## config.mk

```make
export PLATFORM = asap7
export DESIGN_NAME = lcd_char_driver
export DESIGN_NICKNAME = d
export VERILOG_FILES = /design/src/rtl/lcd_char_driver.sv
export SDC_FILE = /design/constraint.sdc
export NUM_CORES = 1
export LEC_CHECK = 0
export ABC_AREA = 1
export BUFFER_PORTS_ARGS = -buffer_cell BUFx2_ASAP7_75t_R
export CORE_UTILIZATION = 63
export CORNER = BC
export CTS_CLUSTER_DIAMETER = 8
export DETAILED_ROUTE_END_ITERATION = 10
export HOLD_SLACK_MARGIN = 6.0
export PLACE_DENSITY_LB_ADDON = 0.15
export SETUP_SLACK_MARGIN = 40.0
export SYNTH_ARGS = -nofsm -noshare
export SYNTH_HDL_FRONTEND = slang
export SYNTH_SLANG_ARGS = --single-unit
export TNS_END_PERCENT = 100
```

## constraint.sdc

```tcl
# times in ps, capacitances in fF
create_clock -name clk -period 508 [get_ports clk]
set_input_delay 152.4 -clock clk [delete_from_list [all_inputs] [get_ports clk]]
set_output_delay 152.4 -clock clk [all_outputs]
set_load 5 [all_outputs]
```

## src/rtl/lcd_char_driver.sv

```systemverilog
// HD44780 16x2 write-only driver: power-up wait, init, then endless refresh of two snapshotted rows.
// Registered outputs, one byte every 1+E_HIGH_CYC+wait clocks; no input backpressure (text sampled once per frame).
module lcd_char_driver #(
   parameter int unsigned PWRUP_CYC    = 750000,
   parameter int unsigned E_HIGH_CYC   = 25,
   parameter int unsigned CMD_WAIT_CYC = 2500,
   parameter int unsigned CLR_WAIT_CYC = 82000,
   parameter int unsigned GAP_CYC      = 0
) (
   input  logic         clk,
   input  logic         rst,
   input  logic [127:0] line_1,
   input  logic [127:0] line_2,
   output logic         lcd_e,
   output logic         lcd_rs,
   output logic         lcd_rw,
   output logic [7:0]   lcd_data,
   output logic         init_done,
   output logic         frame_done
);

   localparam int unsigned MAX_AB  = (PWRUP_CYC > CLR_WAIT_CYC) ? PWRUP_CYC : CLR_WAIT_CYC;
   localparam int unsigned MAX_CD  = (CMD_WAIT_CYC > GAP_CYC) ? CMD_WAIT_CYC : GAP_CYC;
   localparam int unsigned MAX_ABC = (MAX_AB > MAX_CD) ? MAX_AB : MAX_CD;
   localparam int unsigned MAX_CYC = (MAX_ABC > E_HIGH_CYC) ? MAX_ABC : E_HIGH_CYC;
   localparam int          CW      = (MAX_CYC <= 2) ? 1 : $clog2(MAX_CYC);

   localparam logic [CW-1:0] PWRUP_LAST = CW'(PWRUP_CYC - 1);
   localparam logic [CW-1:0] E_LAST     = CW'(E_HIGH_CYC - 1);
   localparam logic [CW-1:0] CMD_LAST   = CW'(CMD_WAIT_CYC - 1);
   localparam logic [CW-1:0] CLR_LAST   = CW'(CLR_WAIT_CYC - 1);
   localparam logic [CW-1:0] GAP_LAST   = (GAP_CYC == 0) ? '0 : CW'(GAP_CYC - 1);

   typedef enum logic [2:0] {
      S_PWRUP, S_INIT, S_FRAME_START, S_ADDR1, S_LINE1, S_ADDR2, S_LINE2, S_GAP
   } state_t;

   typedef enum logic [1:0] {PH_SETUP, PH_PULSE, PH_HOLD} phase_t;

   state_t        state, state_n;
   phase_t        phase, phase_n;
   logic [CW-1:0] cnt, cnt_n;
   logic [3:0]    idx, idx_n;
   logic [127:0]  shadow_1, shadow_2;
   logic          start, latch, init_set, frame_pulse, e_n, rs_n;
   logic [7:0]    byte_n;
   logic [CW-1:0] hold_last;

   function automatic logic [7:0] init_cmd(input logic [3:0] i);
      case (i)
         4'd0:    return 8'h38;
         4'd1:    return 8'h0C;
         4'd2:    return 8'h06;
         default: return 8'h01;
      endcase
   endfunction

   function automatic logic [7:0] col_char(input logic [127:0] l, input logic [3:0] c);
      return l[{~c, 3'b000} +: 8];
   endfunction

   function automatic logic is_byte_state(input state_t s);
      return (s == S_INIT) || (s == S_ADDR1) || (s == S_LINE1) ||
             (s == S_ADDR2) || (s == S_LINE2);
   endfunction

   assign lcd_rw = 1'b0;

   always_comb begin
      state_n     = state;
      phase_n     = phase;
      cnt_n       = cnt;
      idx_n       = idx;
      start       = 1'b0;
      latch       = 1'b0;
      init_set    = 1'b0;
      frame_pulse = 1'b0;
      rs_n        = 1'b0;
      byte_n      = 8'h00;
      hold_last   = (state == S_INIT && idx == 4'd3) ? CLR_LAST : CMD_LAST;

      case (state)
         S_PWRUP: begin
            if (cnt == PWRUP_LAST) begin
               state_n = S_INIT;
               idx_n   = 4'd0;
               cnt_n   = '0;
               start   = 1'b1;
            end else begin
               cnt_n = cnt + 1'b1;
            end
         end
         S_FRAME_START: begin
            latch   = 1'b1;
            state_n = S_ADDR1;
            idx_n   = 4'd0;
            cnt_n   = '0;
            start   = 1'b1;
         end
         S_GAP: begin
            if (cnt == GAP_LAST) begin
               state_n = S_FRAME_START;
               cnt_n   = '0;
            end else begin
               cnt_n = cnt + 1'b1;
            end
         end
         default: begin
            case (phase)
               PH_SETUP: begin
                  phase_n = PH_PULSE;
                  cnt_n   = '0;
               end
               PH_PULSE: begin
                  if (cnt == E_LAST) begin
                     phase_n = PH_HOLD;
                     cnt_n   = '0;
                  end else begin
                     cnt_n = cnt + 1'b1;
                  end
               end
               default: begin
                  if (cnt == hold_last) begin
                     cnt_n = '0;
                     start = 1'b1;
                     case (state)
                        S_INIT: begin
                           if (idx == 4'd3) begin
                              start    = 1'b0;
                              init_set = 1'b1;
                              state_n  = S_FRAME_START;
                           end else begin
                              idx_n = idx + 4'd1;
                           end
                        end
                        S_ADDR1: begin
                           state_n = S_LINE1;
                           idx_n   = 4'd0;
                        end
                        S_LINE1: begin
                           if (idx == 4'd15) begin
                              state_n = S_ADDR2;
                              idx_n   = 4'd0;
                           end else begin
                              idx_n = idx + 4'd1;
                           end
                        end
                        S_ADDR2: begin
                           state_n = S_LINE2;
                           idx_n   = 4'd0;
                        end
                        default: begin
                           if (idx == 4'd15) begin
                              start       = 1'b0;
                              frame_pulse = 1'b1;
                              state_n     = (GAP_CYC == 0) ? S_FRAME_START : S_GAP;
                           end else begin
                              idx_n = idx + 4'd1;
                           end
                        end
                     endcase
                  end else begin
                     cnt_n = cnt + 1'b1;
                  end
               end
            endcase
         end
      endcase

      if (start) begin
         phase_n = PH_SETUP;
      end

      // Byte for the next SETUP; shadow is already valid since FRAME_START precedes ADDR1.
      case (state_n)
         S_INIT:  byte_n = init_cmd(idx_n);
         S_ADDR1: byte_n = 8'h80;
         S_LINE1: begin
            rs_n   = 1'b1;
            byte_n = col_char(shadow_1, idx_n);
         end
         S_ADDR2: byte_n = 8'hC0;
         S_LINE2: begin
            rs_n   = 1'b1;
            byte_n = col_char(shadow_2, idx_n);
         end
         default: byte_n = 8'h00;
      endcase

      e_n = is_byte_state(state_n) && (phase_n == PH_PULSE);
   end

   always_ff @(posedge clk) begin
      if (rst) begin
         state      <= S_PWRUP;
         phase      <= PH_SETUP;
         cnt        <= '0;
         idx        <= 4'd0;
         shadow_1   <= '0;
         shadow_2   <= '0;
         lcd_e      <= 1'b0;
         lcd_rs     <= 1'b0;
         lcd_data   <= 8'h00;
         init_done  <= 1'b0;
         frame_done <= 1'b0;
      end else begin
         state      <= state_n;
         phase      <= phase_n;
         cnt        <= cnt_n;
         idx        <= idx_n;
         lcd_e      <= e_n;
         frame_done <= frame_pulse;
         if (start) begin
            lcd_rs   <= rs_n;
            lcd_data <= byte_n;
         end
         if (latch) begin
            shadow_1 <= line_1;
            shadow_2 <= line_2;
         end
         if (init_set) begin
            init_done <= 1'b1;
         end
      end
   end

endmodule

```

## asap7_excerpts/config.mk

```make
# Excerpt of asap7/config.mk
# The design's config.mk overrides what is set with ?=.
export DONT_USE_CELLS          = *x1p*_ASAP7* *xp*_ASAP7*
export DONT_USE_CELLS          += SDF* ICG*
export MIN_ROUTING_LAYER       ?= M2
export MIN_CLK_ROUTING_LAYER   ?= M4
export MAX_ROUTING_LAYER       ?= M7
```

## asap7_excerpts/tech.lef

```lef
# Excerpt of asap7/lef/asap7_tech_1x_201209.lef
LAYER M2
  TYPE ROUTING ;
  DIRECTION HORIZONTAL ;
  WIDTH 0.018 ;
  PITCH 0.045 0.036 ;
END M2
LAYER M3
  TYPE ROUTING ;
  DIRECTION VERTICAL ;
  PITCH 0.036 ;
  WIDTH 0.018 ;
END M3
LAYER M4
  TYPE ROUTING ;
  DIRECTION HORIZONTAL ;
  PITCH 0.048 ;
  WIDTH 0.024 ;
END M4
LAYER M5
  TYPE ROUTING ;
  DIRECTION VERTICAL ;
  PITCH 0.048 ;
  WIDTH 0.024 ;
END M5
LAYER M6
  TYPE ROUTING ;
  DIRECTION HORIZONTAL ;
  PITCH 0.064 ;
  WIDTH 0.032 ;
END M6
LAYER M7
  TYPE ROUTING ;
  DIRECTION VERTICAL ;
  PITCH 0.064 ;
  WIDTH 0.032 ;
  TYPE ROUTING ;
  DIRECTION VERTICAL ;
END M7
# Excerpt of asap7/lef/asap7sc7p5t_28_R_1x_220121a.lef
SITE asap7sc7p5t
  CLASS CORE ;
  SIZE 0.054 BY 0.270 ;
END asap7sc7p5t
```

## asap7_excerpts/setRC.tcl

```tcl
# Excerpt of asap7/setRC.tcl
# Resistance in kohm and capacitance in fF, per um of wire. Final timing uses extracted values instead.
set_layer_rc -layer M2 -resistance 4.62311E-02 -capacitance 1.84542E-01
set_layer_rc -layer M3 -resistance 3.63251E-02 -capacitance 1.53955E-01
set_layer_rc -layer M4 -resistance 2.03083E-02 -capacitance 1.89434E-01
set_layer_rc -layer M5 -resistance 1.93005E-02 -capacitance 1.71593E-01
set_layer_rc -layer M6 -resistance 1.18619E-02 -capacitance 1.76146E-01
set_layer_rc -layer M7 -resistance 1.25311E-02 -capacitance 1.47030E-01
set_wire_rc -signal -resistance 3.23151E-02 -capacitance 1.73323E-01
set_wire_rc -clock -resistance 5.13971E-02 -capacitance 1.44549E-01
```

## asap7_excerpts/cells.lib

```liberty
/* Excerpt of the cell library that the flow read, with its values unchanged. It holds, for a
   selection of cell families, the type with the most instances after synthesis of the first run. It
   also covers part of the worst setup path after synthesis of the first run. Some of that path's
   arcs have their delay table, with only the index points near the path's slews and loads. All
   files have the units and conditions of the first. Everything else is left out. */
/* asap7/lib/NLDM/asap7sc7p5t_AO_RVT_FF_nldm_211120.lib.gz */
library (asap7sc7p5t_AO_RVT_FF_nldm_211120) {
  delay_model : table_lookup;
  capacitive_load_unit (1,ff);
  leakage_power_unit : "1pW";
  time_unit : "1ps";
  voltage_unit : "1V";
  input_threshold_pct_fall : 50;
  input_threshold_pct_rise : 50;
  nom_temperature : 0;
  nom_voltage : 0.77;
  output_threshold_pct_fall : 50;
  output_threshold_pct_rise : 50;
  slew_lower_threshold_pct_fall : 10;
  slew_lower_threshold_pct_rise : 10;
  slew_upper_threshold_pct_fall : 90;
  slew_upper_threshold_pct_rise : 90;
  operating_conditions (PVT_0P77V_0C) {
    process : 1;
    temperature : 0;
    voltage : 0.77;
  }
  lu_table_template (delay_template_7x7_x1) {
    variable_1 : input_net_transition;
    variable_2 : total_output_net_capacitance;
  }
  cell (AOI21x1_ASAP7_75t_R) {
    area : 0.11664;
    pin (Y) {
      direction : output;
      function : "(!A1 * !B) + (!A2 * !B)";
      max_capacitance : 23.04;
      timing () {
        related_pin : "A2";
        timing_sense : negative_unate;
        timing_type : combinational;
        cell_fall (delay_template_7x7_x1) {
          index_1 ("5, 10, 20");
          index_2 ("1.44, 2.88");
          values ( \
            "7.53782, 10.4532", \
            "8.51255, 11.4528", \
            "10.0469, 13.3079" \
          );
        }
      }
    }
    pin (A1) {
      direction : input;
      capacitance : 1.23979;
      rise_capacitance : 1.22328;
      fall_capacitance : 1.23979;
    }
    pin (A2) {
      direction : input;
      capacitance : 1.08977;
      rise_capacitance : 1.08884;
      fall_capacitance : 1.08977;
    }
    pin (B) {
      direction : input;
      capacitance : 1.24162;
      rise_capacitance : 1.24162;
      fall_capacitance : 1.23913;
    }
  }
}
/* asap7/lib/NLDM/asap7sc7p5t_INVBUF_RVT_FF_nldm_220122.lib.gz */
library (asap7sc7p5t_INVBUF_RVT_FF_nldm_211120) {
  lu_table_template (delay_template_7x7_x1) {
    variable_1 : input_net_transition;
    variable_2 : total_output_net_capacitance;
  }
  cell (BUFx6f_ASAP7_75t_R) {
    area : 0.1458;
    pin (Y) {
      direction : output;
      function : "A";
      max_capacitance : 184.32;
      timing () {
        related_pin : "A";
        timing_sense : positive_unate;
        timing_type : combinational;
        cell_fall (delay_template_7x7_x1) {
          index_1 ("10, 20");
          index_2 ("5.76, 11.52");
          values ( \
            "14.9841, 17.745", \
            "18.0847, 20.795" \
          );
        }
      }
    }
    pin (A) {
      direction : input;
      capacitance : 1.33316;
      rise_capacitance : 1.33316;
      fall_capacitance : 1.32962;
    }
  }
  cell (INVx1_ASAP7_75t_R) {
    area : 0.04374;
    pin (Y) {
      direction : output;
      function : "!A";
      max_capacitance : 46.08;
      timing () {
        related_pin : "A";
        timing_sense : negative_unate;
        timing_type : combinational;
        cell_fall (delay_template_7x7_x1) {
          index_1 ("20, 40, 80");
          index_2 ("1.44, 2.88, 5.76");
          values ( \
            "10.1602, 14.3589, 21.2492", \
            "13.0167, 18.6943, 27.2499", \
            "16.525, 24.021, 35.6269" \
          );
        }
      }
    }
    pin (A) {
      direction : input;
      capacitance : 0.683716;
      rise_capacitance : 0.683678;
      fall_capacitance : 0.683716;
    }
  }
}
/* asap7/lib/NLDM/asap7sc7p5t_OA_RVT_FF_nldm_211120.lib.gz */
library (asap7sc7p5t_OA_RVT_FF_nldm_211120) {
  lu_table_template (delay_template_7x7_x1) {
    variable_1 : input_net_transition;
    variable_2 : total_output_net_capacitance;
  }
  cell (OA211x2_ASAP7_75t_R) {
    area : 0.11664;
    leakage_power () {
      value : 109.87;
    }
    pin (Y) {
      direction : output;
      function : "(A1 * B * C) + (A2 * B * C)";
      max_capacitance : 92.16;
    }
    pin (A1) {
      direction : input;
      capacitance : 0.541166;
      rise_capacitance : 0.536639;
      fall_capacitance : 0.541166;
    }
    pin (A2) {
      direction : input;
      capacitance : 0.570419;
      rise_capacitance : 0.570067;
      fall_capacitance : 0.570419;
    }
    pin (B) {
      direction : input;
      capacitance : 0.437017;
      rise_capacitance : 0.437017;
      fall_capacitance : 0.430291;
    }
    pin (C) {
      direction : input;
      capacitance : 0.447261;
      rise_capacitance : 0.447261;
      fall_capacitance : 0.439142;
    }
  }
  cell (OAI21x1_ASAP7_75t_R) {
    area : 0.11664;
    pin (Y) {
      direction : output;
      function : "(!A1 * !A2) + (!B)";
      max_capacitance : 46.08;
      timing () {
        related_pin : "A2";
        timing_sense : negative_unate;
        timing_type : combinational;
        cell_fall (delay_template_7x7_x1) {
          index_1 ("10, 20, 40");
          index_2 ("0.72, 1.44");
          values ( \
            "7.03989, 8.62288", \
            "8.36556, 10.1542", \
            "10.1684, 12.3779" \
          );
        }
      }
    }
    pin (A1) {
      direction : input;
      capacitance : 1.23921;
      rise_capacitance : 1.23921;
      fall_capacitance : 1.22492;
    }
    pin (A2) {
      direction : input;
      capacitance : 1.07892;
      rise_capacitance : 1.07761;
      fall_capacitance : 1.07892;
    }
    pin (B) {
      direction : input;
      capacitance : 1.37889;
      rise_capacitance : 1.37827;
      fall_capacitance : 1.37889;
    }
  }
}
/* asap7/lib/NLDM/asap7sc7p5t_SIMPLE_RVT_FF_nldm_211120.lib.gz */
library (asap7sc7p5t_SIMPLE_RVT_FF_nldm_250407) {
  lu_table_template (delay_template_7x7) {
    variable_1 : input_net_transition;
    variable_2 : total_output_net_capacitance;
  }
  cell (NAND2x1_ASAP7_75t_R) {
    area : 0.08748;
    cell_leakage_power : 73.0228;
    leakage_power () {
      value : 73.0228;
    }
    pin (Y) {
      direction : output;
      function : "(!A) + (!B)";
      max_capacitance : 46.08;
    }
    pin (A) {
      direction : input;
      capacitance : 1.07898;
      rise_capacitance : 1.07898;
      fall_capacitance : 1.04531;
    }
    pin (B) {
      direction : input;
      capacitance : 1.08055;
      rise_capacitance : 1.07894;
      fall_capacitance : 1.08055;
    }
  }
  cell (NAND2x2_ASAP7_75t_R) {
    area : 0.1458;
    pin (Y) {
      direction : output;
      function : "(!A) + (!B)";
      max_capacitance : 92.16;
      timing () {
        related_pin : "B";
        timing_sense : negative_unate;
        timing_type : combinational;
        cell_rise (delay_template_7x7) {
          index_1 ("10, 20, 40, 80");
          index_2 ("1.44, 2.88, 5.76");
          values ( \
            "7.92297, 10.0419, 14.0515", \
            "10.1703, 12.9648, 17.418", \
            "13.4707, 17.103, 22.9483", \
            "18.4065, 23.1983, 30.8732" \
          );
        }
      }
    }
    pin (A) {
      direction : input;
      capacitance : 2.09909;
      rise_capacitance : 2.09909;
      fall_capacitance : 2.03619;
    }
    pin (B) {
      direction : input;
      capacitance : 2.22176;
      rise_capacitance : 2.21795;
      fall_capacitance : 2.22176;
    }
  }
  cell (NOR2x1_ASAP7_75t_R) {
    area : 0.08748;
    cell_leakage_power : 45.8729;
    leakage_power () {
      value : 45.8729;
    }
    pin (Y) {
      direction : output;
      function : "(!A * !B)";
      max_capacitance : 46.08;
      timing () {
        related_pin : "B";
        timing_sense : negative_unate;
        timing_type : combinational;
        cell_fall (delay_template_7x7) {
          index_1 ("10, 20");
          index_2 ("1.44, 2.88");
          values ( \
            "9.07232, 12.5792", \
            "11.4265, 15.6103" \
          );
        }
      }
    }
    pin (A) {
      direction : input;
      capacitance : 1.08944;
      rise_capacitance : 1.05275;
      fall_capacitance : 1.08944;
    }
    pin (B) {
      direction : input;
      capacitance : 1.10419;
      rise_capacitance : 1.10419;
      fall_capacitance : 1.10223;
    }
  }
}
/* asap7/lib/NLDM/asap7sc7p5t_SEQ_RVT_FF_nldm_220123.lib */
library (asap7sc7p5t_SEQ_RVT_FF_nldm_220123) {
  lu_table_template (delay_template_7x7) {
    variable_1 : input_net_transition;
    variable_2 : total_output_net_capacitance;
  }
  cell (DFFHQNx1_ASAP7_75t_R) {
    area : 0.2916;
    leakage_power () {
      value : 150.698;
    }
    pin (QN) {
      direction : output;
      function : "IQN";
      max_capacitance : 46.08;
      timing () {
        related_pin : "CLK";
        timing_sense : non_unate;
        timing_type : rising_edge;
        cell_rise (delay_template_7x7) {
          index_1 ("5, 10, 20");
          index_2 ("5.76, 11.52");
          values ( \
            "51.6495, 67.6078", \
            "53.2093, 69.1807", \
            "55.7888, 71.7458" \
          );
        }
      }
    }
    pin (CLK) {
      direction : input;
      capacitance : 0.52201;
      rise_capacitance : 0.517449;
      fall_capacitance : 0.52201;
    }
    pin (D) {
      direction : input;
      capacitance : 0.62135;
      rise_capacitance : 0.62135;
      fall_capacitance : 0.619256;
    }
    ff (IQN,IQNN) {
      clocked_on : "CLK";
      next_state : "!D";
    }
  }
}
```

=== Yosys cells after proc, flatten, opt, wreduce, memory -nomap -nowiden ===
Cells that the tools add are included.

* Bits in registers: 297
* Output and inout port bits: 13
* Logic and storage cells: 98

* Add/subtract/negate cells: 2
* Equal/unequal tests: 20
* Shifts and indexed selects: 2
* Multiplexer cells: 45
* Bitwise gates (word level): 2
* Reduce and logical (&&, ||, !) cells: 16

{| class="wikitable"
|+ Operators by type and width
! cell !! count
|-
| $shiftx 128x8->8 || 2
|-
| $mux 20 || 4
|-
| $pmux 20 s3 || 1
|-
| $pmux 20 s2 || 1
|-
| $pmux 8 s5 || 1
|-
| $mux 4 || 6
|-
| $pmux 4 s3 || 2
|-
| $mux 3 || 7
|-
| $add 20x1->20 const B || 1
|-
| $eq 20x17->1 || 1
|-
| $eq 20x20->1 const B || 1
|-
| $eq 20x5->1 const B || 1
|-
| $logic_not 20->1 || 1
|-
| $eq 3x3->1 const B || 6
|-
| $pmux 6 s3 || 1
|-
| $mux 17 || 1
|-
| $mux 1 || 13
|-
| $pmux 3 s4 || 1
|-
| $reduce_or 11->1 || 1
|-
| $eq 3x2->1 const B || 3
|-
| $pmux 3 s3 || 1
|-
| $eq 4x2->1 const B || 2
|-
| $eq 3x1->1 const B || 2
|-
| $mux 2 || 3
|-
| 16 further kinds || 24
|}

=== Longest topological paths before layout ===
Gate-level depths: netlist of the first run.

* Depth in word-level cells: 13
* Gate-level depth with buffers: 20
* Gate-level depth less buffers: 17

=== Worst setup path after synthesis of the first run ===
No wires, ideal clock.

* Kind: reg-to-reg
* From: register idx[1]
* To: register lcd_data[7]
* Setup time: 15.2 ps
* Data arrival time: 291.3 ps
* Data required time: 492.8 ps
* Setup slack: 201.5 ps
* Stages on the path, launching flop included: 19
* Buffers on the path: 4
* Period minus slack after synthesis: 306.5 ps
* Cell sequence: DFFHQNx1 -> INVx1 -> NAND2x2 -> NOR2x1 -> NAND2x1 -> OAI21x1 -> NAND2x1 -> NOR2x1 -> BUFx6f -> AOI21x1 -> AOI21x1 -> BUFx4f -> BUFx4f -> BUFx4f -> AOI21x1 -> OAI21x1 -> NAND2x1 -> OAI21x1 -> AOI21x1

* Cells in the longest elaborated chain, start to end: 10
* Elaborated cells on any way between the ends: 36
* Those cells by class: add/sub: 1; eq/ne: 8; shift: 2; mux: 23; bitwise: 1; reduce/logical: 1

{| class="wikitable"
|+ RTL lines
! item !! RTL line !! source
|-
| from (decl) || 43 || <nowiki>logic [3:0] idx, idx_n;</nowiki>
|-
| from (signal assigned) || 210 || <nowiki>idx <= idx_n;</nowiki>
|-
| branches (longest 10 deep; another with $add 4x1->4) || -- ||
|-
| to (signal assigned) || 215 || <nowiki>lcd_data <= byte_n;</nowiki>
|-
| to (decl) || 17 || <nowiki>output logic [7:0] lcd_data,</nowiki>
|}

Parallel ways; which one is timed is not known.
A chain may end at the register's enable or synchronous reset.

=== Final worst setup path of the first run ===
* From: register idx[0]
* To: register lcd_data[4]

* Cells in the longest elaborated chain, start to end: 10
* Elaborated cells on any way between the ends: 40
* Those cells by class: add/sub: 1; eq/ne: 10; shift: 2; mux: 24; bitwise: 1; reduce/logical: 2

{| class="wikitable"
|+ RTL lines
! item
|-
| branches (longest 10 deep; another with $add 4x1->4)
|}

Parallel ways; which one is timed is not known.

=== Use of the excerpt's cells after synthesis of the first run ===
{| class="wikitable"
|+ Instances and area
! cell type !! count !! area (um^2)
|-
| NAND2x1 || 305 || 26.681
|-
| DFFHQNx1 || 297 || 86.605
|-
| OA211x2 || 196 || 22.861
|-
| NOR2x1 || 143 || 12.510
|-
| AOI21x1 || 125 || 14.580
|-
| INVx1 || 114 || 4.986
|-
| OAI21x1 || 113 || 13.180
|-
| BUFx6f || 7 || 1.021
|-
| NAND2x2 || 4 || 0.583
|-
| types not in the excerpt (29) || 449 || 45.504
|-
| total || 1753 || 228.512
|}

=== Slew, load and delay along the worst setup path after synthesis of the first run ===
No wires, ideal clock.

* Kind: reg-to-reg
* Clock arrival at the launching flip-flop: 0.0 ps

{| class="wikitable"
|+ Arcs
! cell type !! pins !! transitions !! input slew (ps) !! load (fF) !! cell delay (ps) !! arrival at the output (ps)
|-
| DFFHQNx1 || CLK to QN || rise to rise || 0.0 || 6.31 || 51.6 || 51.6
|-
| INVx1 || A to Y || rise to fall || 45.1 || 2.22 || 16.7 || 68.3
|-
| NAND2x2 || B to Y || fall to rise || 20.8 || 2.83 || 13.0 || 81.3
|-
| NOR2x1 || B to Y || rise to fall || 14.7 || 2.18 || 12.1 || 93.4
|-
| NAND2x1 || B to Y || fall to rise || 17.0 || 2.16 || 14.1 || 107.5
|-
| OAI21x1 || A2 to Y || rise to fall || 20.0 || 1.08 || 9.3 || 116.8
|-
| NAND2x1 || B to Y || fall to rise || 13.2 || 2.18 || 13.0 || 129.8
|-
| NOR2x1 || B to Y || rise to fall || 19.3 || 2.01 || 12.9 || 142.7
|-
| BUFx6f || A to Y || fall to fall || 16.9 || 8.98 || 18.7 || 161.3
|-
| AOI21x1 || A2 to Y || fall to rise || 11.2 || 1.09 || 10.0 || 171.3
|-
| AOI21x1 || A2 to Y || rise to fall || 14.7 || 1.67 || 9.7 || 181.0
|-
| BUFx4f || A to Y || fall to fall || 15.3 || 7.37 || 19.3 || 200.4
|-
| BUFx4f || A to Y || fall to fall || 12.6 || 10.92 || 20.9 || 221.3
|-
| BUFx4f || A to Y || fall to fall || 16.9 || 10.91 || 22.2 || 243.4
|-
| AOI21x1 || A2 to Y || fall to rise || 17.0 || 1.08 || 11.1 || 254.5
|-
| OAI21x1 || A2 to Y || rise to fall || 13.4 || 1.05 || 8.2 || 262.7
|-
| NAND2x1 || A to Y || fall to rise || 13.0 || 1.24 || 11.8 || 274.5
|-
| OAI21x1 || A1 to Y || rise to fall || 13.8 || 1.24 || 8.2 || 282.7
|-
| AOI21x1 || A1 to Y || fall to rise || 15.8 || 0.62 || 8.6 || 291.3
|}

* Data arrival time: 291.3 ps
* Data required time: 492.8 ps
* Setup slack: 201.5 ps

==> results of run 1 <==
final cells by class:
cell class	instances	area (sq um)	area share, %
inverter	123	5.72	2.26
timing repair buffer	296	22.8	9.04
tap	140	4.08	1.62
multi-input combinational	1189	124	49.1
sequential	297	86.6	34.3
tie	1	0.0437	0.0173
clock inverter	3	0.496	0.196
clock buffer	58	8.82	3.49
power groups by stage:
stage	Combinational, mW	Clock [mW]	Sequential [mW]
after global routing	0.0700	0.794	0.884
after CTS	0.0672	0.765	0.885
final	0.0674	0.765	0.884
after floorplan	0.0191	0	0.912
after detailed placement	0.0669	0	0.912
after global placement	0.0673	0	0.912
sequential cells by signal, indices dropped and copies added (netlist names), 2 cells and up:
| name | count |
|---|---|
| shadow_1 | 128 |
| shadow_2 | 128 |
| cnt | 20 |
| lcd_data | 8 |
| idx | 4 |
| state | 3 |
| phase | 2 |
per-stage QoR:
stage / area, sq um / cells
after floorplan: 229 / 1753
after global placement: 243 / 2046
after detailed placement: 243 / 2046
after CTS: 253 / 2107
after global routing: 253 / 2107
final: 253 / 2107
routing by layer:
metal | track usage [%] | up-vias | wire, um
M6 | 0 | 0 | 0
M2 | 32.5 | 8879 | 1880
M7 | 0 | - | 0
M4 | 4.08 | 192 | 603
M5 | 3.02 | 2 | 183
M1 | - | 6343 | -
M3 | 27.4 | 1081 | 2450
cell families (layout without fill, tap and decap cells):
logic type	after synthesis	in the layout
AOI/OAI and AO/OA	654	654
xor gates and xnor gates	8	8
buffers and inverters	266	480
DFF	297	297
other	1	1
and+or+nand+nor	527	527
worst max-delay path, cell delays in order, from the launching register on:
cell and delay (ps):
DFFHQNx1 60, NOR2x2 23, NAND2x2 16, NOR2x2 19
OAI21x1 14, NAND2x1 12, NOR2x1 37, INVx1 24
NAND2x1 15, AOI21x1 25, BUFx6f 29, AOI21x1 28
NAND2x1 10, NAND2x1 12, OAI21x1 9, OAI21x1 13
AOI21x1 9, AOI21x1 11
worst max path at each step:
stage | from | endpoint | slack (ps) | cells after the start
floorplan | idx[1]$_SDFF_PP0_ | lcd_data[7]$_SDFFE_PP0P_ | 202 | 18
global placement | idx[0]$_SDFF_PP0_ | lcd_data[6]$_SDFFE_PP0P_ | 97 | 16
detailed placement | idx[0]$_SDFF_PP0_ | lcd_data[0]$_SDFFE_PP0P_ | 91 | 16
CTS | idx[0]$_SDFF_PP0_ | lcd_data[0]$_SDFFE_PP0P_ | 93 | 16
global route | idx[0]$_SDFF_PP0_ | lcd_data[4]$_SDFFE_PP0P_ | 55 | 17
finish | idx[0]$_SDFF_PP0_ | lcd_data[4]$_SDFFE_PP0P_ | 75 | 17
cells in the final DEF, fill, tap and decap left out, types with 6 or more instances in the layout:
cell / synthesis / final
NAND2x1: 305 / 305
DFFHQNx1: 297 / 297
BUFx2: 108 / 281
OA211x2: 196 / 196
NOR2x1: 143 / 143
OA21x2: 140 / 140
AOI21x1: 125 / 125
OAI21x1: 113 / 113
INVx1: 114 / 112
AO21x1: 43 / 43
AOI211x1: 32 / 32
BUFx8: 0 / 32
AND2x2: 26 / 26
AND3x1: 19 / 19
BUFx6f: 7 / 15
BUFx3: 20 / 12
NAND3x1: 10 / 10
AND4x1: 6 / 6
INVx2: 6 / 6
==> run_results.csv, run 1 <==
group,metric,value,unit
synthesis,yosysUniqueCellTypes,38,
timing,hold_ws,43.4,ps
pwr,pwr-share-seq,51.5,%
floorplan,initial_utilization,63.6,%
critical_path,r2r_slack,75,ps
worst_hold_path,min_path_cells,1,
floorplan,die-area,443,sq um
synthesis,synthTopCellsByCount,"NAND2x1, DFFHQNx1, OA211x2",
synthesis,avgSynthCellArea,0.130,sq um
clock_tree,cts_root_buf,"BUFx4",
cells_and_area,final_core_util,70.3,%
clock_tree,cts_made_buffers,36,
synthesis,yosysTopAreaCell,"DFFHQNx1",
route,via_per_inst,7.83,
synthesis,synth_top_area_share,37.9,%
worst_hold_path,hp-start,"cnt[0]$_SDFF_PP0_",
clock_tree,cts_resized,0,
critical_path,worstPathRequired,570,ps
clock_tree,clk_latency,73,ps
worst_hold_path,hold_path_end,"cnt[0]$_SDFF_PP0_",
critical_path,endpoint_kind,"flip-flop",
grt,grt_use_total,13.7,%
synthesis,synth_most_common_cell,"NAND2x1",
critical_path,cp-start-kind,"flip-flop",
pwr,power_density,6790,mW/mm^2
timing,finalSetupViolations,0,
place,dp_hpwl,3.71,mm
route,wirelength,5.12,mm
synthesis,synth_compound_area_share,32.8,%
clock_tree,cts_setup_buffers,0,
clock_tree,ctsLongestPathBuffers,3,
timing,slew_headroom,47.0,%
synthesis,synth-seq-area-share,37.9,%
grt,grt_pass1_wl,7.83,mm
clock_tree,cts_tree,"done",
floorplan,fp.dieW,21.0,um
timing,period_minus_slack,433,ps
synthesis,ys_top_cells_by_area,"DFFHQNx1, NAND2x1, OA211x2, AOI21x1, OA21x2",
timing,timing.final.ws_setup,75.1,ps
cells_and_area,layout-drive-gt1-share,37.9,%
critical_path,r2r_start,"idx[0]$_SDFF_PP0_",
synthesis,synth_simple_gate_area_share,20.9,%
pwr,switchingPower,357,uW
synthesis,synth_comb_area_leader,"compound AO/OA/AOI/OAI gates",
critical_path,crit_arrival,495,ps
synthesis,netlist_area,229,sq um
pwr,fin_total_pwr,1.72,mW
pwr,p_comb_share,3.9,%
pwr,p_sw_share,20.8,%
synthesis,synth_fp_nets,2011,
synthesis,synth_fa_ha_area_share,0,%
cells_and_area,layout.nets,2202,
timing,finClkSkew,5.36,ps
clock_tree,cts_hold_repair.buffers,0,
place,place_congestion,0.595,
cells_and_area,fillerInstances,1937,
timing,hold_viol_final,0,
clock_tree,cts.sinks,297,
floorplan,ioPinCount,271,
critical_path,critical_path_peak_fanout,53,
timing,slew_viol_final,0,
route,via_count,16497,
clock_tree,cts-htree-levels,2,
place,port_buffers,269,
cells_and_area,area_delta_synth_final,10.6,%
route,wl_per_cell,2.43,um
critical_path,reg2reg_to,"lcd_data[4]$_SDFFE_PP0P_",
pwr,clock_power_share,44.6,%
critical_path,worst-r2r-cell-count,17,
floorplan,die_h,21.0,um
pwr,ir_worst_vdd,2.74,mV
synthesis,ys_ff_latch,297,
route,dr.pass1.iters,5,
timing,rsz0062_at_grt,"no",
place,pre_cts_slack,90.6,ps
cells_and_area,n_antenna_cell,0,
timing,fin_crit_sh,85.2,%
grt,grt_overflow,0,
synthesis,ys.flop_type,"DFFHQNx1",
pwr,p_int,1.36,mW
outcome,status,"complete, no violations",
worst_hold_path,min_path_type,"reg2reg",
synthesis,synthXorXnorAreaFrac,0.561,%
timing,fmax,2.31,GHz
clock_tree,clk_pin_slew_worst_paths,12,ps
timing,tightest_slew,170,ps
grt,grt_max_degree,64,
timing,tns,0,ps
route,antenna_left,0,
floorplan,rows,70,
synthesis,yosysWarnings,1,
synthesis,async_reset_ff_share,0,%
route,drc,0,
grt,first_global_vias,15402,
synthesis,syn_inst,1753,
run,max-cap-violations,0,
critical_path,crit_type,"reg2reg",
route,drtIter0Drc,387,
pwr,p_leak,166,nW
floorplan,coreArea,359,sq um
No activity file was read; power rests on OpenSTA's default activity.
==> run 2: changes to the inputs <==
Settings changed: PLACE_DENSITY set to 0.95, PLACE_DENSITY_LB_ADDON 0.15 to not set, REMOVE_ABC_BUFFERS set to 1, SLEW_MARGIN set to 20.
==> run 2 against run 1 <==
Net effect: hold slack lost 0.61 ps; power grew 1.0%; non-clock buffer count grew 1; die area is the same; critical path depth is the same; sequential power is essentially flat; register-to-register slack gained 8 ps; setup slack gained 7.6 ps; cell count is the same; via count grew 1.0%; critical path type unchanged.
==> run_results.csv, run 2 (synthesis results as in run 1) <==
group,metric,value,unit
timing,rsz0062_at_grt,"no",
critical_path,cp-start-kind,"flip-flop",
timing,tightest_slew,187,ps
critical_path,critical_path_peak_fanout,35,
timing,fin_crit_sh,83.7,%
place,dp_hpwl,3.61,mm
clock_tree,clk_pin_slew_worst_paths,12,ps
cells_and_area,mostFrequentLayoutCells,"NAND2x1, DFFHQNx1, BUFx2",
timing,hold_viol_final,0,
clock_tree,cts-htree-levels,2,
cells_and_area,seq_area,86.6,sq um
cells_and_area,area_delta_synth_final,10.9,%
place,pre_cts_slack,101,ps
cells_and_area,design_area,253,sq um
timing,slew_viol_final,0,
cells_and_area,multi_input_area,124,sq um
route,dr_wl_m4,609,um
route,drtIter0Drc,458,
floorplan,coreArea,359,sq um
place,place_area,244,sq um
timing,timing.final.ws_setup,82.7,ps
route,via_per_inst,7.91,
floorplan,rows,70,
route,wl_per_cell,2.38,um
cells_and_area,layout.nets,2203,
timing,slew_headroom,41.4,%
floorplan,initial_utilization,63.6,%
critical_path,crit_arrival,485,ps
floorplan,die-area,443,sq um
route,via_count,16662,
route,dr.pass1.iters,4,
clock_tree,cts_made_buffers,36,
worst_hold_path,hp-start,"cnt[0]$_SDFF_PP0_",
place,place_congestion,0.599,
floorplan,die_h,21.0,um
worst_hold_path,min_path_type,"reg2reg",
grt,grt_pass1_wl,7.88,mm
outcome,status,"complete, no violations",
pwr,power_density,6840,mW/mm^2
clock_tree,cts_setup_buffers,0,
cells_and_area,reg_top3,"shadow_1: 128 flops, shadow_2: 128 flops, cnt: 20 flops",
clock_tree,clk_latency,72,ps
critical_path,endpoint_kind,"flip-flop",
route,routed-wl-m3,2.47,mm
route,wl_m2,1.71,mm
run,max-cap-violations,0,
timing,period_minus_slack,425,ps
clock_tree,cts_root_buf,"BUFx4",
route,drc,0,
cells_and_area,layout-drive-gt1-share,37.9,%
place,port_buffers,269,
critical_path,worstPathRequired,568,ps
pwr,ir_worst_vdd,2.40,mV
grt,grt_max_degree,102,
timing,finalSetupViolations,0,
critical_path,crit_type,"reg2reg",
timing,fmax,2.35,GHz
clock_tree,cts_hold_repair.buffers,0,
place,placed_cells,2047,
cells_and_area,mostFrequentLayoutCell,"NAND2x1",
cells_and_area,n_antenna_cell,0,
clock_tree,ctsLongestPathBuffers,3,
floorplan,fp.dieW,21.0,um
pwr,fin_total_pwr,1.73,mW
critical_path,crit_start,"idx[0]$_SDFF_PP0_",
cells_and_area,final_core_util,70.5,%
critical_path,r2r_start,"idx[0]$_SDFF_PP0_",
cells_and_area,fin_cells,2107,
pwr,p_leak,168,nW
cells_and_area,fillerInstances,1613,
route,wirelength,5.02,mm
clock_tree,cts_tree,"done",
clock_tree,cts_resized,0,
grt,grt_use_total,13.7,%
grt,grt_overflow,0,
grt,first_global_vias,15724,
timing,finClkSkew,5.89,ps
floorplan,ioPinCount,271,
route,antenna_left,0,
clock_tree,cts.sinks,297,
run 2: cell count changes in the layout (fill, tap and decap cells not counted):
cell / delta
INVx3: -2
BUFx8: +1
BUFx2: -1
BUFx12: -1
BUFx24: +3
BUFx6f: -5
BUFx4f: +1
BUFx3: +4
run 2: cell type report:
cell class	count	area share, %
Clock buffer	59	3.65
Clock inverter	1	0.138
Tie cell	1	0.0173
Inverter	123	2.26
Tap cell	140	1.61
Sequential cell	297	34.2
Multi-Input combinational cell	1189	49.0
Timing Repair Buffer	297	9.21
run 2: worst paths after layout:
check | endpoint | depth (start not counted) | slack [ps]
setup / recovery | lcd_data[1]$_SDFFE_PP0P_ | 17 | 83
hold / removal | cnt[0]$_SDFF_PP0_ | 1 | 43
setup reg to reg | lcd_data[1]$_SDFFE_PP0P_ | 17 | 83
hold reg to reg | cnt[0]$_SDFF_PP0_ | 1 | 43
run 2: per-stage QoR:
step,hold slack [ps],setup TNS (ps)
after floorplan,40.9,-238831
after global placement,42.2,0
after detailed placement,42.3,0
after CTS,42.6,0
after global routing,42.9,0
final,42.8,0
run 2: routing by layer:
layer,global-route usage [%],share of wire (%),up-vias
M1,-,-,6344
M2,30.9,34,8939
M3,27.9,49,1158
M4,4.37,12,221
M5,3.74,4.7,0
M6,0,0,0
M7,0,0,-
run 2: critical path, stage by stage (launching register included):
cell	delay, ps
DFFHQNx1	60
NOR2x2	23
NAND2x2	17
NOR2x2	19
OAI21x1	14
NAND2x1	12
NOR2x1	36
INVx1	23
NAND2x1	14
AOI21x1	18
BUFx3	39
AOI21x1	28
NAND2x1	10
NAND2x1	12
OAI21x1	10
OAI21x1	12
AOI21x1	9
AOI21x1	11
run 2: power by group:
group	switching, mW	internal (mW)	total, mW	leakage (nW)
Clock	0.323	0.460	0.783	8.03
Combinational	0.0298	0.0372	0.0672	111
Sequential	0.000744	0.884	0.884	49.0
Total	0.353	1.38	1.73	168
==> run 3: changes to the inputs <==
Settings changed: CORE_UTILIZATION 63 to 58, PLACE_DENSITY 0.95 to 0.91.
Clock period 508 ps to 430 ps, I/O delays scaled along.
==> run 3 against run 2 <==
Net effect: clock-buffer cell count fell by 6; sequential share of layout area increased by 0.095 points; largest power group unchanged; first-iteration DRC count rose by 3.9%; critical endpoint unchanged; sequential power grew 19%; combinational power up 18%; sequential cell count unchanged; die area increased by 7.8%; highest routed layer is now M6; fmax grew 13%; cell count rose by 0.71%.
==> run_results.csv, run 3 (synthesis results as in run 1) <==
group,metric,value,unit
outcome,status,"complete, no violations",
clock_tree,cts_resized,0,
cells_and_area,final_core_util,64.7,%
grt,first_global_vias,15729,
clock_tree,cts_hold_repair.buffers,0,
critical_path,cp-start-kind,"flip-flop",
timing,slew_viol_final,0,
critical_path,worstPathBufferInverterCount,3,
place,pre_cts_slack,59.9,ps
route,via_per_inst,7.77,
critical_path,slowest_delay,60,ps
timing,period_minus_slack,375,ps
clock_tree,cts_made_buffers,37,
timing,tightest_slew,307,ps
grt,grt_pass1_wl,7.81,mm
floorplan,fp.dieW,21.8,um
pwr,power_density,7710,mW/mm^2
timing,fin_crit_sh,87.3,%
clock_tree,cts_root_buf,"BUFx4",
clock_tree,clk_pin_slew_worst_paths,11,ps
cells_and_area,n_antenna_cell,0,
critical_path,cp_cell_sequence,"NAND2x1 -> NOR2x1 -> NAND2x1 -> OAI21x1 -> NAND2x1 -> NOR2x1 -> BUFx3 -> AOI21x1 -> AOI21x1 -> BUFx3 -> BUFx6f -> AOI21x1 -> NAND2x1 -> NAND2x1 -> OAI21x1 -> OAI21x1 -> AOI21x1 -> AOI21x1",
grt,grt_use_total,12.5,%
timing,rsz0062_at_grt,"no",
route,wirelength,5.03,mm
route,wl_per_cell,2.37,um
route,antenna_left,0,
cells_and_area,layout.nets,2215,
floorplan,die-area,477,sq um
timing,hold_ws,42.9,ps
route,drc,0,
critical_path,endpoint_kind,"flip-flop",
pwr,p_leak,167,nW
clock_tree,ctsLongestPathBuffers,3,
floorplan,rows,73,
timing,timing.final.ws_setup,54.7,ps
timing,tns,0,ps
critical_path,crit_type,"reg2reg",
critical_path,cp_top_family,"simple AND/OR/NAND/NOR gates",
timing,fmax,2.66,GHz
cells_and_area,mostFrequentLayoutCell,"NAND2x1",
cells_and_area,mostFrequentLayoutCells,"NAND2x1, DFFHQNx1, BUFx2",
clock_tree,cts-htree-levels,2,
pwr,fin_total_pwr,1.95,mW
timing,slew_headroom,4.19,%
timing,finClkSkew,5.41,ps
timing,finalSetupViolations,0,
grt,grt_max_degree,123,
route,dr_wl_m4,628,um
cells_and_area,multi_input_area,124,sq um
clock_tree,cts_setup_buffers,0,
place,dp_hpwl,3.60,mm
cells_and_area,reg_top3,"shadow_1: 128 flops, shadow_2: 128 flops, cnt: 20 flops",
critical_path,critical_path_peak_fanout,23,
floorplan,initial_utilization,58.5,%
place,place_congestion,0.619,
floorplan,die_h,21.8,um
route,dr.pass1.iters,4,
grt,grt_overflow,0,
cells_and_area,seq_area,86.6,sq um
run,max-cap-violations,0,
critical_path,crit_slowest_cell,"DFFHQNx1",
cells_and_area,area_delta_synth_final,10.6,%
timing,hold_viol_final,0,
route,via_count,16482,
floorplan,coreArea,391,sq um
pwr,ir_worst_vdd,2.51,mV
cells_and_area,layout-drive-gt1-share,38.2,%
route,wl_m2,1.71,mm
critical_path,crit_arrival,437,ps
floorplan,ioPinCount,271,
place,port_buffers,269,
clock_tree,clk_latency,73,ps
route,drtIter0Drc,476,
clock_tree,cts_tree,"done",
worst_hold_path,min_path_type,"reg2reg",
clock_tree,cts.sinks,297,
route,routed-wl-m3,2.46,mm
critical_path,worstPathRequired,491,ps
cells_and_area,fillerInstances,1887,
## run 3: cell types whose count changed in the layout (fill, tap and decap cells not counted), sizes merged
cell | previous run | this run
CKINVDC | 1 | 0
BUF | 356 | 361
INV | 123 | 128
## run 3: final timing paths
| check | startpoint | endpoint | slack, ps | cells past startpoint |
|---|---|---|---|---|
| min | cnt[0]$_SDFF_PP0_ | cnt[0]$_SDFF_PP0_ | 43 | 1 |
| min reg2reg | cnt[0]$_SDFF_PP0_ | cnt[0]$_SDFF_PP0_ | 43 | 1 |
| max reg2reg | state[1]$_SDFF_PP0_ | lcd_data[1]$_SDFFE_PP0P_ | 55 | 18 |
| max | state[1]$_SDFF_PP0_ | lcd_data[1]$_SDFFE_PP0P_ | 55 | 18 |
## run 3: report_power, final
part           switching, mW  internal, mW  total (mW)
Sequential          0.000859          1.04        1.05
Combinational         0.0351        0.0438      0.0790
Clock                  0.382         0.443       0.825
## run 3: layer usage
metal | track usage, % | share of wire, % | vias to the layer above
M5 | 3.95 | 4.4 | 2
M3 | 25.0 | 49 | 1113
M7 | 0 | 0 | -
M2 | 28.0 | 34 | 8766
M4 | 3.99 | 12 | 236
M1 | - | - | 6365
M6 | 0 | 0.020 | 0
## run 3: cell type report
cell class | count | area share (%)
clock buffers | 53 | 3.03
inverters | 123 | 2.26
multi-input cells | 1189 | 49.1
tie cells | 1 | 0.0173
well taps | 146 | 1.68
repair buffers | 308 | 9.45
clock inverters | 5 | 0.179
flip-flops and latches | 297 | 34.3
## run 3: worst reg2reg max path: cells and delay by family, from the launching register on
| family | cells | stage delay [ps] |
|---|---|---|
| buffers and inverters | 3 | 76 |
| AND/OR/NAND/NOR | 7 | 118 |
| flip-flops | 1 | 60 |
| AO/OA/AOI/OAI | 8 | 111 |
## run 3: per-stage QoR
| stage | instances | area (sq um) |
|---|---|---|
| after global placement | 2064 | 245 |
| after CTS | 2122 | 253 |
| final | 2122 | 253 |
| after detailed placement | 2064 | 245 |
| after global routing | 2122 | 253 |
| after floorplan | 1610 | 216 |
